## config.mk

```make
export PLATFORM = asap7
export DESIGN_NAME = mem_port_arbiter_flat
export DESIGN_NICKNAME = d
export VERILOG_FILES = /design/src/rtl/mem_port_arbiter_if.sv /design/src/rtl/mem_port_arbiter.sv /design/src/flat_wrapper.sv
export SDC_FILE = /design/constraint.sdc
export NUM_CORES = 1
export LEC_CHECK = 0
export BUFFER_PORTS_ARGS = -buffer_cell BUFx4_ASAP7_75t_R
export CORE_AREA = 0.8 0.8 14.1 14.3
export CORNER = WC
export CTS_CLUSTER_DIAMETER = 25
export DETAILED_ROUTE_END_ITERATION = 7
export DIE_AREA = 0 0 14.9 15.1
export GPL_TIMING_DRIVEN = 0
export PLACE_DENSITY = 0.85
export SLEW_MARGIN = 20
export SYNTH_ARGS = -nofsm -noshare
export SYNTH_HDL_FRONTEND = slang
export SYNTH_SLANG_ARGS = --single-unit
```

## constraint.sdc

```tcl
# times in ps, capacitances in fF
create_clock -name clk -period 895 [get_ports clk]
set_clock_uncertainty 15 [all_clocks]
set_input_delay 179 -clock clk [delete_from_list [all_inputs] [get_ports clk]]
set_output_delay 179 -clock clk [all_outputs]
set_load 5 [all_outputs]
```

## src/rtl/mem_port_arbiter_if.sv

```systemverilog
// Request ports of fetch (0) and load/store (1) plus the memory-side steering/access bus.
`timescale 1ns/1ps
interface mem_port_arbiter_if #(
   parameter int DWIDTH = 32,
   parameter int AWIDTH = 32
);
   logic              req0;
   logic [AWIDTH-1:0] addr0;
   logic              req1;
   logic [AWIDTH-1:0] addr1;
   logic              we1;
   logic [DWIDTH-1:0] wdata1;
   logic              gnt0;
   logic              gnt1;
   logic              done0;
   logic              done1;
   logic [DWIDTH-1:0] rdata;
   logic              mem_sel;
   logic              mem_en;
   logic              mem_we;
   logic [AWIDTH-1:0] mem_addr;
   logic [DWIDTH-1:0] mem_wdata;
   logic [DWIDTH-1:0] mem_rdata;

   modport slave (
      input  req0, addr0, req1, addr1, we1, wdata1, mem_rdata,
      output gnt0, gnt1, done0, done1, rdata, mem_sel, mem_en, mem_we, mem_addr, mem_wdata
   );

   modport master (
      output req0, addr0, req1, addr1, we1, wdata1, mem_rdata,
      input  gnt0, gnt1, done0, done1, rdata, mem_sel, mem_en, mem_we, mem_addr, mem_wdata
   );
endinterface

```

## src/rtl/mem_port_arbiter.sv

```systemverilog
// Two-port arbiter for a single-ported memory: alternating priority, fixed-latency
// access sequencing, registered outputs and a one-cycle done pulse to the winner.
`timescale 1ns/1ps
module mem_port_arbiter #(
   parameter int DWIDTH      = 32,
   parameter int AWIDTH      = 32,
   parameter int MEM_LATENCY = 2
) (
   input  logic              clk,
   input  logic              rst_n,
   mem_port_arbiter_if.slave bus
);

   typedef enum logic [1:0] {IDLE, BUSY, DONE} state_t;

   localparam logic [3:0] CNT_INIT = 4'(MEM_LATENCY - 1);

   state_t     state;
   logic [3:0] cnt;
   logic       last_served;
   logic       pick1;

   // Port 1 wins when alone, or on contention when port 0 was served last.
   assign pick1 = bus.req1 & (~bus.req0 | ~last_served);

   // NOTE: all state and outputs use non-blocking assignments so every register
   // samples pre-edge values; the reset branch is synchronous and clears everything.
   always_ff @(posedge clk) begin
      if (!rst_n) begin
         state         <= IDLE;
         cnt           <= '0;
         last_served   <= 1'b1;
         bus.gnt0      <= 1'b0;
         bus.gnt1      <= 1'b0;
         bus.done0     <= 1'b0;
         bus.done1     <= 1'b0;
         bus.rdata     <= {DWIDTH{1'b0}};
         bus.mem_sel   <= 1'b0;
         bus.mem_en    <= 1'b0;
         bus.mem_we    <= 1'b0;
         bus.mem_addr  <= {AWIDTH{1'b0}};
         bus.mem_wdata <= {DWIDTH{1'b0}};
      end else begin
         unique case (state)
            IDLE: begin
               if (bus.req0 || bus.req1) begin
                  state       <= BUSY;
                  cnt         <= CNT_INIT;
                  last_served <= pick1;
                  bus.gnt0    <= ~pick1;
                  bus.gnt1    <= pick1;
                  bus.mem_sel <= pick1;
                  bus.mem_en  <= 1'b1;
                  if (pick1) begin
                     bus.mem_addr  <= bus.addr1;
                     bus.mem_wdata <= bus.wdata1;
                     bus.mem_we    <= bus.we1;
                  end else begin
                     bus.mem_addr  <= bus.addr0;
                     bus.mem_we    <= 1'b0;
                  end
               end
            end

            BUSY: begin
               if (cnt != 4'd0) begin
                  cnt <= cnt - 4'd1;
               end else begin
                  // Captured on stores as well; the requester ignores it then.
                  bus.rdata  <= bus.mem_rdata;
                  bus.mem_en <= 1'b0;
                  bus.mem_we <= 1'b0;
                  bus.done0  <= bus.gnt0;
                  bus.done1  <= bus.gnt1;
                  bus.gnt0   <= 1'b0;
                  bus.gnt1   <= 1'b0;
                  state      <= DONE;
               end
            end

            DONE: begin
               bus.done0 <= 1'b0;
               bus.done1 <= 1'b0;
               state     <= IDLE;
            end

            default: state <= IDLE;
         endcase
      end
   end

endmodule

```

## src/flat_wrapper.sv

```systemverilog
// flat-port wrapper written by rule: the top's interface ports become plain ports
module mem_port_arbiter_flat 
#(
   parameter int DWIDTH      = 32,
   parameter int AWIDTH      = 32,
   parameter int MEM_LATENCY = 2
)
  (clk, rst_n, bus_req0, bus_addr0, bus_req1, bus_addr1, bus_we1, bus_wdata1, bus_mem_rdata, bus_gnt0, bus_gnt1, bus_done0, bus_done1, bus_rdata, bus_mem_sel, bus_mem_en, bus_mem_we, bus_mem_addr, bus_mem_wdata);
  mem_port_arbiter_if #(.DWIDTH(DWIDTH), .AWIDTH(AWIDTH)) bus_i ();
  input  logic clk;
  input  logic rst_n;
  input wire logic [$bits(bus_i.req0)-1:0] bus_req0;
  input wire logic [$bits(bus_i.addr0)-1:0] bus_addr0;
  input wire logic [$bits(bus_i.req1)-1:0] bus_req1;
  input wire logic [$bits(bus_i.addr1)-1:0] bus_addr1;
  input wire logic [$bits(bus_i.we1)-1:0] bus_we1;
  input wire logic [$bits(bus_i.wdata1)-1:0] bus_wdata1;
  input wire logic [$bits(bus_i.mem_rdata)-1:0] bus_mem_rdata;
  output wire logic [$bits(bus_i.gnt0)-1:0] bus_gnt0;
  output wire logic [$bits(bus_i.gnt1)-1:0] bus_gnt1;
  output wire logic [$bits(bus_i.done0)-1:0] bus_done0;
  output wire logic [$bits(bus_i.done1)-1:0] bus_done1;
  output wire logic [$bits(bus_i.rdata)-1:0] bus_rdata;
  output wire logic [$bits(bus_i.mem_sel)-1:0] bus_mem_sel;
  output wire logic [$bits(bus_i.mem_en)-1:0] bus_mem_en;
  output wire logic [$bits(bus_i.mem_we)-1:0] bus_mem_we;
  output wire logic [$bits(bus_i.mem_addr)-1:0] bus_mem_addr;
  output wire logic [$bits(bus_i.mem_wdata)-1:0] bus_mem_wdata;
  assign bus_i.req0 = bus_req0;
  assign bus_i.addr0 = bus_addr0;
  assign bus_i.req1 = bus_req1;
  assign bus_i.addr1 = bus_addr1;
  assign bus_i.we1 = bus_we1;
  assign bus_i.wdata1 = bus_wdata1;
  assign bus_i.mem_rdata = bus_mem_rdata;
  assign bus_gnt0 = bus_i.gnt0;
  assign bus_gnt1 = bus_i.gnt1;
  assign bus_done0 = bus_i.done0;
  assign bus_done1 = bus_i.done1;
  assign bus_rdata = bus_i.rdata;
  assign bus_mem_sel = bus_i.mem_sel;
  assign bus_mem_en = bus_i.mem_en;
  assign bus_mem_we = bus_i.mem_we;
  assign bus_mem_addr = bus_i.mem_addr;
  assign bus_mem_wdata = bus_i.mem_wdata;
  mem_port_arbiter #(.DWIDTH(DWIDTH), .AWIDTH(AWIDTH), .MEM_LATENCY(MEM_LATENCY)) u_core (.clk(clk), .rst_n(rst_n), .bus(bus_i));
endmodule
```

---- After elaboration in Yosys (flattened, before gate mapping) ----
Index checks and enable logic that the tools add are counted.
storage, ports and cells
  memories kept ........................... 0
  ROM bits ................................ 0
  logic and storage cells ................. 58
  register bits after elaboration ......... 110
  bits in writable memories ............... 0
  bits of input ports ..................... 133
  latch bits .............................. 0
cells by class
  muxes and demuxes ....................... 21
  $mul .................................... 0
  order comparisons ....................... 0
  reductions and logical operators ........ 12
  add/subtract/negate cells ............... 1
  shifts and indexed selects .............. 0
  bitwise logic cells ..................... 6
  div/mod/pow operators ................... 0
  equal/unequal tests ..................... 5
operator list
  operator                                                                count
  32-bit 2-to-1 mux                                                       1
  1-bit case mux with 2 select lines                                      6
  3-bit AND reduction                                                     3
  1-bit 2-to-1 mux                                                        8
  4-bit 2-to-1 mux                                                        2
  4-bit case mux with 2 select lines                                      1
  2-bit AND reduction                                                     4
  2-bit 2-to-1 mux                                                        2
  2-bit by 1-bit != test with 1-bit output (second input constant)        2
  1-bit NOT                                                               4
  2-bit case mux with 2 select lines                                      1
  2-bit nonzero test                                                      2
  4-bit nonzero test                                                      1
  4-bit by 1-bit subtractor with 4-bit output (second input constant)     1
  2-bit by 1-bit equality test with 1-bit output (second input constant)  1
  2-bit equality test (second input constant)                             1
  2-bit logical NOT                                                       1
  2-bit != test (second input constant)                                   1
  1-bit AND                                                               1
  1-bit logical OR                                                        1
  1-bit bitwise OR                                                        1

---- Longest topological paths before layout ----
  depth in word-level cells ............... 6
  gate-level depth with buffers ........... 7
  mapped depth without buffers ............ 4

---- Worst setup path before layout ----
No wires, ideal clock.
  path type ............................... input to register
  from .................................... input port bus_req1
  to ...................................... register, netlist name u_core.bus.mem_wdata[29]
  stages on the path ...................... 5
  setup slack ............................. 450.5 ps
  library setup time ...................... 7.9 ps
  data required time ...................... 872.1 ps
  path buffers ............................ 2
  arrival time ............................ 421.6 ps
  cell sequence ........................... OA211x2 > OA211x2 > BUFx6f > OA211x2 > BUFx6f
between the ends
  word-level cells in the longest chain between the ends .. 2
  elaborated cells between the ends (all ways) .. 3
  classes of those cells .................. bitwise: 1; reduce/logical: 2
ends and longest elaborated chain
  item                                                  RTL line                                        source
  start: declaration                                    flat_wrapper.sv:14                              input wire logic [$bits(bus_i.req1)-1:0] bus_req1;
  1-bit AND / 1-bit logical OR (equally long branches)  mem_port_arbiter.sv:24, mem_port_arbiter.sv:46
  3-bit AND reduction (no source line) *                n/a
Mark *: on every way between the ends. The rest lies on a longest branch, timed or not.
A chain may end at the register's enable or synchronous reset.

---- Final worst setup path ----
  from .................................... register u_core.state[0]
  to ...................................... register, netlist name u_core.bus.rdata[4]
between the ends
  word-level cells in the longest chain between the ends .. 2
ends and longest elaborated chain
  item                                            RTL line                source
  start: declaration                              mem_port_arbiter.sv:18  state_t state;
  start signal: assignment                        mem_port_arbiter.sv:30  state <= IDLE;
  start signal: assignment                        mem_port_arbiter.sv:47  state <= BUSY;
  start signal: assignment                        mem_port_arbiter.sv:77  state <= DONE;
  2-bit by 1-bit equality test with 1-bit output  mem_port_arbiter.sv:44  unique case (state)
  2-bit AND reduction (no source line)            n/a
Every way passes these cells.

==> implementation parameters <==
Parameter                              Value

Clock network
  TritonCTS sink count    110
  Post-cts repair resize count    0
  Library cell used as clock root buffer    BUFx4
  TritonCTS clock tree    done
  Maximum root-to-sink buffer count    2
  Clock input transition at the sequential cells of the worst setup and hold paths    around 48 ps
  Insertion delay to the later sink of the worst-skew pair    just under 100 ps
  CTS HTree Levels    3
  Number of buffers created by CTS    9
  Post CTS Setup Buffer Count    0
  Hold Buf Count CTS    0

Worst setup path
  Maximum cell stage delay along the critical path    between 100 and 150 ps
  Worst-path maximum fanout    10
  Cell chain of the critical path    INVx1 > AND3x1 > BUFx2 > OA211x2 > BUFx2
  Type of origin of the critical path    flip-flop
  Most frequent cell on the critical path    BUFx2
  Required time worst endpoint    959 ps
  Type of the worst setup path    flip-flop to flip-flop
  Data arrival at the endpoint of the critical path    between 500 and 600 ps
  Kind of end point of the critical path    flip-flop
  Critical path buffer and inverter count    3
  Cell type group with the largest total delay on the critical path    buffers and inverters
  Cell with the biggest individual delay on the critical path    DFFHQNx1

Final layout
  Post-layout utilization of the core    between 60% and 70%
  Most frequent standard cell in the layout excluding fill and tap cells    BUFx4
  Area Overhead vs Synth    36.8%
  Number of diodes added for antenna fixing    0
  Fraction of final layout cells with drive strength greater than 1    between 60 and 70%
  Commonest cells after routing, fill and taps aside    BUFx4, INVx1, DFFHQNx1
  Final-stage net count    about 1,000
  Filler cell count in the final layout    ~950

Power
  Static Leakage    1680 nW
  Peak supply drop    between 1 and 1.5 mV
  Total power after layout    approximately 0.00036 W
  Power Dens Cells    about 3300 nW/um2

Timing
  Final min period    ~450 ps
  Final count of hold timing violations    0
  Normalized max-slew margin    about 70%
  Post-route clock period utilization    a little over 50%
  Final sum of negative setup slack    0 ps
  Setup repair after global routing missed its margin    no
  Fin. max-slew vios    0
  Slew at the pin closest to its max-slew limit    99.3 ps
  Maximum achievable frequency    2200 MHz
  Number of endpoints failing setup at the final stage    0
  Min setup slack post-route    between 400 and 500 ps

Routing
  Detailed-route via count    around 6,000
  Length of routed wiring on M2    approximately 690 um
  Drt first-iter violations    around 140
  Overall routed net length    around 1.8 mm
  Remaining antenna violation count    0
  Number of remaining DRC errors    0
  Routed M3 length    between 700 and 800 um
  Average wire per cell in the routed design    1.80 um
  Number of search-and-repair iterations in the first detailed-routing pass    4
  Via-to-Cell Ratio    approximately 6.3
  M4 layer wire length in the routed design    200 um

Synthesis
  Number of synthesized register bits    110
  Mapped Cells    roughly 630
  Post-synthesis instance area    78.3 um2
  Post-synthesis area per instance    around 0.12 um2
  Share of synthesized area occupied by flip-flops and latches    between 40% and 50%
  Number of nets produced by synthesis    ~770
  Unique cell type count in the Yosys netlist    23
  Yosys warning total    1

GRT
  Total congestion overflow    0
  Via count of the first global-routing pass    a little under 6,000
  First-pass GRT wire length    2.75 mm
  Pin count of the biggest net entering global routing    19
  Overall fraction of global-route tracks in use    roughly a tenth

Run status
  Result of the run    complete, no violations

Place
  IO Port Bufs    around 230
  Worst-case setup slack after placement    between 300 and 400 ps
  Gpl congestion    between 0.5 and 0.6
  Post-DP HPWL    1.38 mm

Die
  Core Rows    between 40 and 50
  Vertical die dimension    approximately 15 um
  Placeable core region    176 um2
  I/O pin count    between 200 and 250
  Horizontal die dimension    ~15 um
  Total die area    about 220 um2
  Initial standard-cell utilization of the core    around 45%

Flow run
  Max-cap violations    0

Worst hold path
  Type of the most critical hold path    flip-flop to flip-flop
-- power breakdown --
part	internal (W)	switching, W
Sequential	0.000139	0.00000516
Clock	0.0000258	0.0000391
Combinational	0.0000776	0.0000683
-- layout make-up --
type	instances	area, um2	share of cell area (%)
well taps	98	2.86	2.67
repair buffers	234	23.9	22.3
inverters	114	4.99	4.65
clock inverters	4	0.642	0.599
flip-flops and latches	110	32.1	29.9
multi-input cells	298	30.8	28.8
clock buffers	12	1.44	1.35
plain buffers	111	10.4	9.73
-- final timing paths --
kind	slack, ps	endpoint	depth (start not counted)	from
setup reg to reg	441	u_core.bus.rdata[4]	5	u_core.state[0]
setup / recovery	441	u_core.bus.rdata[4]	5	u_core.state[0]
hold / removal	69	u_core.cnt[3]	1	u_core.cnt[2]
hold reg to reg	69	u_core.cnt[3]	1	u_core.cnt[2]
-- metal layers --
layer / up-vias / track usage [%] / part of all wire, %
M5: 0 / 4.96 / 7.5
M7: - / 0 / 0
M1: 2505 / - / -
M2: 3124 / 20.7 / 39
M3: 388 / 16.8 / 42
M4: 137 / 4.29 / 11
M6: 0 / 0 / 0
-- Yosys cell counts --
master | count | share of area, %
INVx1 | 114 | 6.4
AND2x4 | 1 | 0.19
OA211x2 | 103 | 15
NOR2x1 | 1 | 0.11
OA21x2 | 70 | 9.1
AND3x1 | 5 | 0.56
BUFx2 | 79 | 7.4
AO211x2 | 1 | 0.30
AOI211x1 | 1 | 0.22
NOR3x1 | 1 | 0.20
AND4x2 | 1 | 0.15
OR4x1 | 1 | 0.13
NAND3x2 | 1 | 0.37
AND4x1 | 1 | 0.13
OR2x2 | 64 | 7.1
BUFx6f | 32 | 6.0
AO32x1 | 2 | 0.30
DFFHQNx1 | 110 | 41
NAND2x1 | 1 | 0.11
AND2x2 | 4 | 0.45
OR3x1 | 4 | 0.45
AO21x1 | 34 | 3.8
AOI21x1 | 2 | 0.30
-- sequential cells by signal (all words and copies together), names as in the netlist --
name,cells
u_core.bus.done0,1
u_core.bus.done1,1
u_core.bus.gnt0,1
u_core.bus.gnt1,1
u_core.bus.mem_addr,32
u_core.bus.mem_en,1
u_core.bus.mem_sel,1
u_core.bus.mem_wdata,32
u_core.bus.mem_we,1
u_core.bus.rdata,32
u_core.cnt,4
u_core.last_served,1
u_core.state,2
-- worst reg2reg max path, stage by stage (launching register included) --
cell and delay, ps:
DFFHQNx1 116, INVx1 67, AND3x1 92, BUFx2 69, OA211x2 49, BUFx2 27
-- stage by stage --
step                      cell area [um2]  hold slack (ps)  std cells
after floorplan                      78.3             65.6        633
after global placement                105             68.8        965
after detailed placement              105             70.1        965
after CTS                             107             69.8        981
after global routing                  107             72.8        981
final                                 107             69.0        981
-- cell families after synthesis --
family / count (synthesis) / synth area share (%)
buffers and inverters: 225 / 19.7
AND/OR/NAND/NOR: 85 / 10.0
flip-flops: 110 / 41.0
AO/OA/AOI/OAI: 213 / 29.4
No activity file was read; power rests on OpenSTA's default activity.
